### config.mk
export PLATFORM = asap7
export DESIGN_NAME = prog_delay_line
export DESIGN_NICKNAME = d
export VERILOG_FILES = /design/src/rtl/prog_delay_line.sv
export SDC_FILE = /design/constraint.sdc
export NUM_CORES = 2
export LEC_CHECK = 0
export BUFFER_PORTS_ARGS = -buffer_cell BUFx4_ASAP7_75t_R
export CELL_PAD_IN_SITES_DETAIL_PLACEMENT = 1
export CELL_PAD_IN_SITES_GLOBAL_PLACEMENT = 1
export CORE_UTILIZATION = 40
export CORNER = TC
export CTS_CLUSTER_DIAMETER = 8
export DETAILED_ROUTE_END_ITERATION = 8
export MAX_ROUTING_LAYER = M5
export PLACE_DENSITY = 0.79
export SLEW_MARGIN = 10
export SYNTH_ARGS = -nofsm -noshare
export SYNTH_HDL_FRONTEND = slang
export SYNTH_SLANG_ARGS = --single-unit
### constraint.sdc
# times in ps, capacitances in fF
create_clock -name CLK -period 660 [get_ports CLK]
set_input_delay 33 -clock CLK [delete_from_list [all_inputs] [get_ports CLK]]
set_output_delay 33 -clock CLK [all_outputs]
set_load 10 [all_outputs]
### src/rtl/prog_delay_line.sv
// Sample-enabled delay line with run-time programmable depth and priming.
// Define PRIME_ZERO_EN to emit zero-valued valid samples while priming.
module prog_delay_line #(
    parameter  int WIDTH     = 16,
    parameter  int MAX_DEPTH = 128,
    parameter  int DEF_DLY   = 120,
    localparam int DW        = $clog2(MAX_DEPTH + 1)
) (
    input  logic             CLK,
    input  logic             RST_N,
    input  logic [WIDTH-1:0] Xin,
    input  logic             Vin,
    input  logic [DW-1:0]    DLY,
    output logic [WIDTH-1:0] Xout,
    output logic             Vout,
    output logic             Prim
);

    localparam int AW = (MAX_DEPTH > 1) ? $clog2(MAX_DEPTH) : 1;
    localparam int PW = DW + 1;
    localparam logic [DW-1:0] MAXD = DW'(MAX_DEPTH);
    localparam logic [DW-1:0] DEFD = DW'(DEF_DLY);

    logic [WIDTH-1:0] mem_q [MAX_DEPTH];

    logic [AW-1:0]    wptr_q, wptr_d, raddr;
    logic [DW-1:0]    cnt_q, cnt_d;
    logic [DW-1:0]    dly_q, dly_d;
    logic [DW-1:0]    eff;
    logic [WIDTH-1:0] xout_q, xout_d;
    logic             vout_q, vout_d;
    logic             prim_q, prim_d;
    logic [PW-1:0]    rsum;
    logic             upd;

    always_comb begin
        if (DLY == '0) begin
            eff = DW'(1);
        end else if (DLY > MAXD) begin
            eff = MAXD;
        end else begin
            eff = DLY;
        end
    end

    // Explicit modulo so MAX_DEPTH need not be a power of two
    always_comb begin
        rsum = PW'(wptr_q) + PW'(MAX_DEPTH) - PW'(dly_q);
        if (rsum >= PW'(MAX_DEPTH)) begin
            raddr = AW'(rsum - PW'(MAX_DEPTH));
        end else begin
            raddr = AW'(rsum);
        end
    end

    always_comb begin
        upd    = (eff != dly_q);
        wptr_d = wptr_q;
        dly_d  = dly_q;
        cnt_d  = cnt_q;
        xout_d = xout_q;
        vout_d = 1'b0;
        prim_d = (cnt_q == dly_q);
        if (Vin) begin
            if (wptr_q == AW'(MAX_DEPTH - 1)) begin
                wptr_d = '0;
            end else begin
                wptr_d = wptr_q + AW'(1);
            end
        end
        if (upd) begin
            dly_d = eff;
            cnt_d = '0;
        end else if (Vin) begin
            if (cnt_q == dly_q) begin
                xout_d = mem_q[raddr];
                vout_d = 1'b1;
            end else begin
                cnt_d = cnt_q + DW'(1);
`ifdef PRIME_ZERO_EN
                xout_d = '0;
                vout_d = 1'b1;
`else
                vout_d = 1'b0;
`endif
            end
        end
    end

    always_ff @(posedge CLK or negedge RST_N) begin
        if (!RST_N) begin
            wptr_q <= '0;
            cnt_q  <= '0;
            dly_q  <= DEFD;
            xout_q <= '0;
            vout_q <= 1'b0;
            prim_q <= 1'b0;
        end else begin
            wptr_q <= wptr_d;
            cnt_q  <= cnt_d;
            dly_q  <= dly_d;
            xout_q <= xout_d;
            vout_q <= vout_d;
            prim_q <= prim_d;
        end
    end

    // Storage is deliberately not reset; cnt gating keeps stale data hidden
    always_ff @(posedge CLK) begin
        if (Vin) begin
            mem_q[wptr_q] <= Xin;
        end
    end

    assign Xout = xout_q;
    assign Vout = vout_q;
    assign Prim = prim_q;

endmodule

# Word-level counts from Yosys, hierarchy flattened

Memory sizes are Yosys's and may differ from the RTL's. A register that Yosys moved wholly into a read port is not among the register bits.
Index checks and enable logic that the tools add are counted.

Bitwise operators: 1
Add/sub/neg operators: 5
Multiplexer cells: 12
Order comparisons: 2
Reduce and logical (&&, ||, !) cells: 5
Equal/unequal tests: 4

Operator list:

| kind                | number |
|---|---|
| $mux 8              | 5 |
| $mux 7              | 2 |
| $add 7x8->9 const B | 1 |
| $ge 9x8->1 const B  | 1 |
| $sub 9x8->9         | 1 |
| $add 8x1->8 const B | 1 |
| $eq 8x8->1          | 1 |
| $gt 8x8->1 const B  | 1 |
| $logic_not 8->1     | 1 |
| $ne 8x8->1          | 1 |
| $add 7x1->7 const B | 1 |
| $eq 7x7->1 const B  | 1 |
| $sub 7x1->7 const B | 1 |
| $mux 1              | 5 |
| $reduce_and 3->1    | 1 |
| $ne 2x1->1 const B  | 1 |
| $reduce_and 2->1    | 1 |
| $reduce_bool 2->1   | 1 |
| $logic_not 1->1     | 1 |
| $not 1->1           | 1 |

Memories kept: 1
Output and inout port bits: 18
Flip-flop bits (word level): 25
Bits in writable memories: 2,048
Input port bits: 27

Memories:

| memory | words | bits a word | read ports | clocked after memory_dff | wr ports | RTL line | source |
|---|---|---|---|---|---|---|---|
| mem_q  | 128   | 16          | 1          | 1                        | 1        | 24       | `logic [WIDTH-1:0] mem_q [MAX_DEPTH];` |

# Depth between registers and ports, before layout

Depth after elaboration: 6
Mapped depth: 14

# Worst setup path before layout

Ideal clock, no wire load.

Kind: reg2reg
From: register dly_q[0]
To: register xout_q[7], in the netlist Xout[7] (read register of mem_q)
Cell stages (with the launch flop): 15
Setup time: 19.0 ps
Arrival time: 518.0 ps
Buffers on the path: 5
Path slack: 123.0 ps
Path through: DFFASRHQNx1 INVx1 NAND2x1 FAx1 INVx1 BUFx2 BUFx2 BUFx2 BUFx2 BUFx2 AO21x1 AO33x2 OR3x1 AOI21x1 AO31x2

Cells in the longest elaborated chain, start to end: 3
Elaborated cells between the ends (all ways): 8

RTL lines:

| element                                           | RTL line | source |
|---|---|---|
| from (decl)                                       | 28       | `logic [DW-1:0] dly_q, dly_d;` |
| from (signal assigned)                            | 101      | `dly_q <= dly_d;` |
| $sub 9x8->9 / $ne 8x8->1 (equally long branches)  | 48, 57   |  |
| $ge 9x8->1 (tied with other cells)                | 49       | `if (rsum >= PW'(MAX_DEPTH)) begin` |
| $mux 7 / $reduce_and 3->1 (equally long branches) | n/a      |  |
| to (decl)                                         | 30       | `logic [WIDTH-1:0] xout_q, xout_d;` |

Several ways; a longest one is shown, not always the timed one.
A chain may end at the register's enable or synchronous reset.

# Worst setup path in the final report

From: register dly_q[0]
To: register xout_q[11], in the netlist Xout[11] (read register of mem_q)

The elaborated chain is that of the path after synthesis.

==> flow_summary.ini <==
[final_layout]
ff_latch_area_um2 = 613
layout-area-overhead-vs-synth_pct = 4.43
num-fill-cells = 19700
multi_input_comb_area_um2 = 691
design.final.nets = 10300
layoutNonFillerInstCount = 11000
drive_gt1_frac = 0.201
antennaDiodeCount = 0

[drt]
ant_nets = 0
num_vias = 96100
wl_m2_mm = 14.0
m3_wirelength_mm = 18.7
drt_pre_antenna_iters = 4
vias_per_cell = 8.74
m4RoutedLength_mm = 4.31
wl_per_cell_um = 3.44
drc_errors = 0
drt_iter0_markers = 2263
routed_wl_mm = 37.8

[clock_tree]
cts_tree = done
numCtsBuffers = 144
clock_tree.htree_level_count = 4
tritoncts_num_sinks = 2089
worst_skew_pair.late_latency_ps = 126
clk_pin_slew_ps = 16
bufs_on_longest_clock_path = 4
clock-root-buffer = BUFx16f_ASAP7_75t_R

[place]
detailedPlacementHpwl_mm = 22.8
dpl.cell_count = 10600
routabilityCongestion = 0.657
port-buffer-count = 44

[grt]
maximum_number_of_pins_on_one_net_before_global_route_repair = 94
global_route.overflow_total = 0
grt_usage = 0.154
grt_pass1_vias = 88200
wire_length_of_the_first_global_routing_pass_mm = 54.5

[sta]
grt_setup_unrepaired = false
final.min_clock_period_ps = 652
setup_viol = 0
timing.final.hold_violations = 0
fin_setup_tns_ps = 0
tightest_slew_ps = 287
fmax_ghz = 1.53
timing_max_transition_violations_final = 0
finClkSkew_ps = 14.7
period_share = 0.988
timing.slew.headroom = 0.104

[logic_synthesis]
commonest_cells_in_the_synthesized_netlist = 2941 x AO21x1_ASAP7_75t_R, 2069 x NOR2x1_ASAP7_75t_R, 2048 x DFFHQNx1_ASAP7_75t_R
synth.yosys.seq_area_share = 0.442
synth-seq-cells = 2089
synth_async_sr_flop_share = 0.0196
yosysMostFrequentCell = AO21x1_ASAP7_75t_R
post_synth_inst_count = 10800
top_area_cell_type_share_of_the_netlist_area = 0.431
total_number_of_yosys_warnings = 1
netlist_area_mm2 = 0.00139
synth.distinct_cells = 48
yosys.area.top_type = DFFHQNx1_ASAP7_75t_R
synth_top_cells_by_area = DFFHQNx1_ASAP7_75t_R 43%, AO21x1_ASAP7_75t_R 19%, NOR2x1_ASAP7_75t_R 13%
synth_area_per_inst_um2 = 0.129
dominantRegCellSynth = DFFHQNx1_ASAP7_75t_R

[power_and_ir_drop]
power.clock.fraction = 0.212
pwr-share-seq = 0.358
irDropWorstVdd_uv = 7590
power_frac_comb = 0.430
sw_frac_of_total = 0.346
power-per-cell-area_mw_per_mm2 = 13100
p_switching_mw = 6.58
leakage_nw = 1340
p_int_mw = 12.4

[worst_setup_path]
critical_path_peak_fanout = 50
critical_path_sink_type = register
crit_arrival_ps = 755
criticalPathCategory = reg -> reg
r2r_setup_slack_ps = 8
critPathRequiredTime_ps = 763
start_kind = register

[floorplan]
ios = 45
floorplan.die.width_um = 60.9
std_cell_rows = 217
placeableCoreArea_mm2 = 0.00345
design.die.area_mm2 = 0.00371
initial_utilization = 0.402
fp.dieH_um = 60.9

[job]
cap_viol_max_count = 0

[worst_hold_path]
hold_path.class = in -> reg

[status]
status = complete, no violations
-- cell families (layout without fill, tap and decap cells) --
logic type	count (synthesis)	count (layout)	synth area share
and+or+nand+nor	4019	4019	0.256
DFF	2089	2089	0.442
AOI/OAI and AO/OA	3491	3491	0.239
other	1	41	0.0000315
adders and majority gates	4	4	0.000431
buffers and inverters	1144	655	0.0594
xor gates and xnor gates	33	33	0.00384
-- routing by layer --
metal | global-route usage | share of wire | vias to the layer above
M1 | - | - | 35300
M2 | 0.272 | 0.37 | 54800
M4 | 0.0323 | 0.11 | 453
M5 | 0.0164 | 0.020 | 0
M3 | 0.251 | 0.50 | 5569
M7 | - | 0 | -
M6 | - | 0 | 0
-- state kept, by name (all words and copies together) (netlist names) --
name and count:
mem_q 2048, Xout 16, cnt_q 8, dly_q 8, wptr_q 7, Prim 1
Vout 1
-- path summary, 6_finish.rpt --
| check | start | cells after the start | to |
|---|---|---|---|
| max | dly_q[0] | 14 | Xout[11] |
| min | DLY[0] | 7 | dly_q[0] |
| max in group asynchronous | RST_N | 6 | dly_q[4] |
| min reg2reg | mem_q[28][14] | 2 | mem_q[28][14] |
| min in group asynchronous | RST_N | 6 | Prim |
| max reg2reg | dly_q[0] | 14 | Xout[11] |
-- cell type report --
cell class,instances,share of cell area
sequential,2089,0.423
clock inverter,67,0.00988
tie,41,0.00124
inverter,64,0.00201
timing repair buffer,341,0.0250
clock buffer,183,0.0481
tap,653,0.0132
multi-input combinational,7547,0.477
-- layout by cell type, fill, tap and decap left out, drive strengths merged, types with 2 or more instances in the layout --
master / Yosys / routed
OAI22: 54 / 54
OR3: 165 / 165
OR5: 24 / 24
AOI21: 24 / 24
AO221: 15 / 15
OAI21: 10 / 10
NOR3: 3 / 3
AOI221: 4 / 4
AND4: 29 / 29
BUF: 1080 / 524
AND2: 968 / 968
XOR2: 7 / 7
AO32: 13 / 13
AO222: 2 / 2
OR2: 60 / 60
CKINVDC: 0 / 28
OA21: 57 / 57
AOI211: 2 / 2
MAJ: 3 / 3
NOR2: 2069 / 2069
OA33: 9 / 9
DFFASRHQN: 41 / 41
AND3: 550 / 550
AO211: 5 / 5
INV: 64 / 103
OA22: 173 / 173
OA31: 2 / 2
AO21: 2941 / 2941
TIEHI: 1 / 41
AO31: 3 / 3
XNOR2: 26 / 26
NAND2: 47 / 47
AO22: 4 / 4
DFFHQN: 2048 / 2048
NAND3: 4 / 4
AO33: 33 / 33
OR4: 99 / 99
OA211: 138 / 138
-- metrics by stage --
step           worst slack [ps]  hold slack [ps]  utilization  power (mW)  cell area (um2)
6_report                   7.69             15.2        0.420        19.0             1450
5_1_grt                    4.25             10.6        0.420        19.4             1450
4_1_cts                    35.3            0.103        0.420        18.9             1450
3_5_place_dp               38.8             55.1        0.394        14.9             1360
3_3_place_gp               64.0             54.4        0.394        14.8             1360
2_1_floorplan               123             6.33            -        13.4             1390
-- worst max-delay path, stage by stage (launching register included) --
cell                     delay, ps
DFFASRHQNx1_ASAP7_75t_R         62
INVx1_ASAP7_75t_R               24
NAND2x1_ASAP7_75t_R             16
FAx1_ASAP7_75t_R                80
BUFx6f_ASAP7_75t_R              39
INVx4_ASAP7_75t_R               37
NAND2x1_ASAP7_75t_R             32
BUFx24_ASAP7_75t_R              40
BUFx12f_ASAP7_75t_R             50
OA22x2_ASAP7_75t_R              31
AO21x1_ASAP7_75t_R              32
AND2x2_ASAP7_75t_R              29
AO32x1_ASAP7_75t_R              44
NOR3x1_ASAP7_75t_R              16
AO21x1_ASAP7_75t_R              21
-- timing repair --
action	in CTS	in global routing
hold endpoints to repair	733	0
gates resized for setup	0	1
setup endpoints to repair	0	4
setup buffers	0	6
hold buffers	95	0
-- power groups by stage --
stage                     combinational (mW)  clock (mW)  sequential [mW]
after floorplan                         6.60           0             6.81
after global placement                  7.92           0             6.89
after detailed placement                7.98           0             6.92
after CTS                               8.05        4.03             6.80
after global routing                    8.41        4.15             6.85
final                                   8.17        4.03             6.80
No activity file was read; power rests on OpenSTA's default activity.
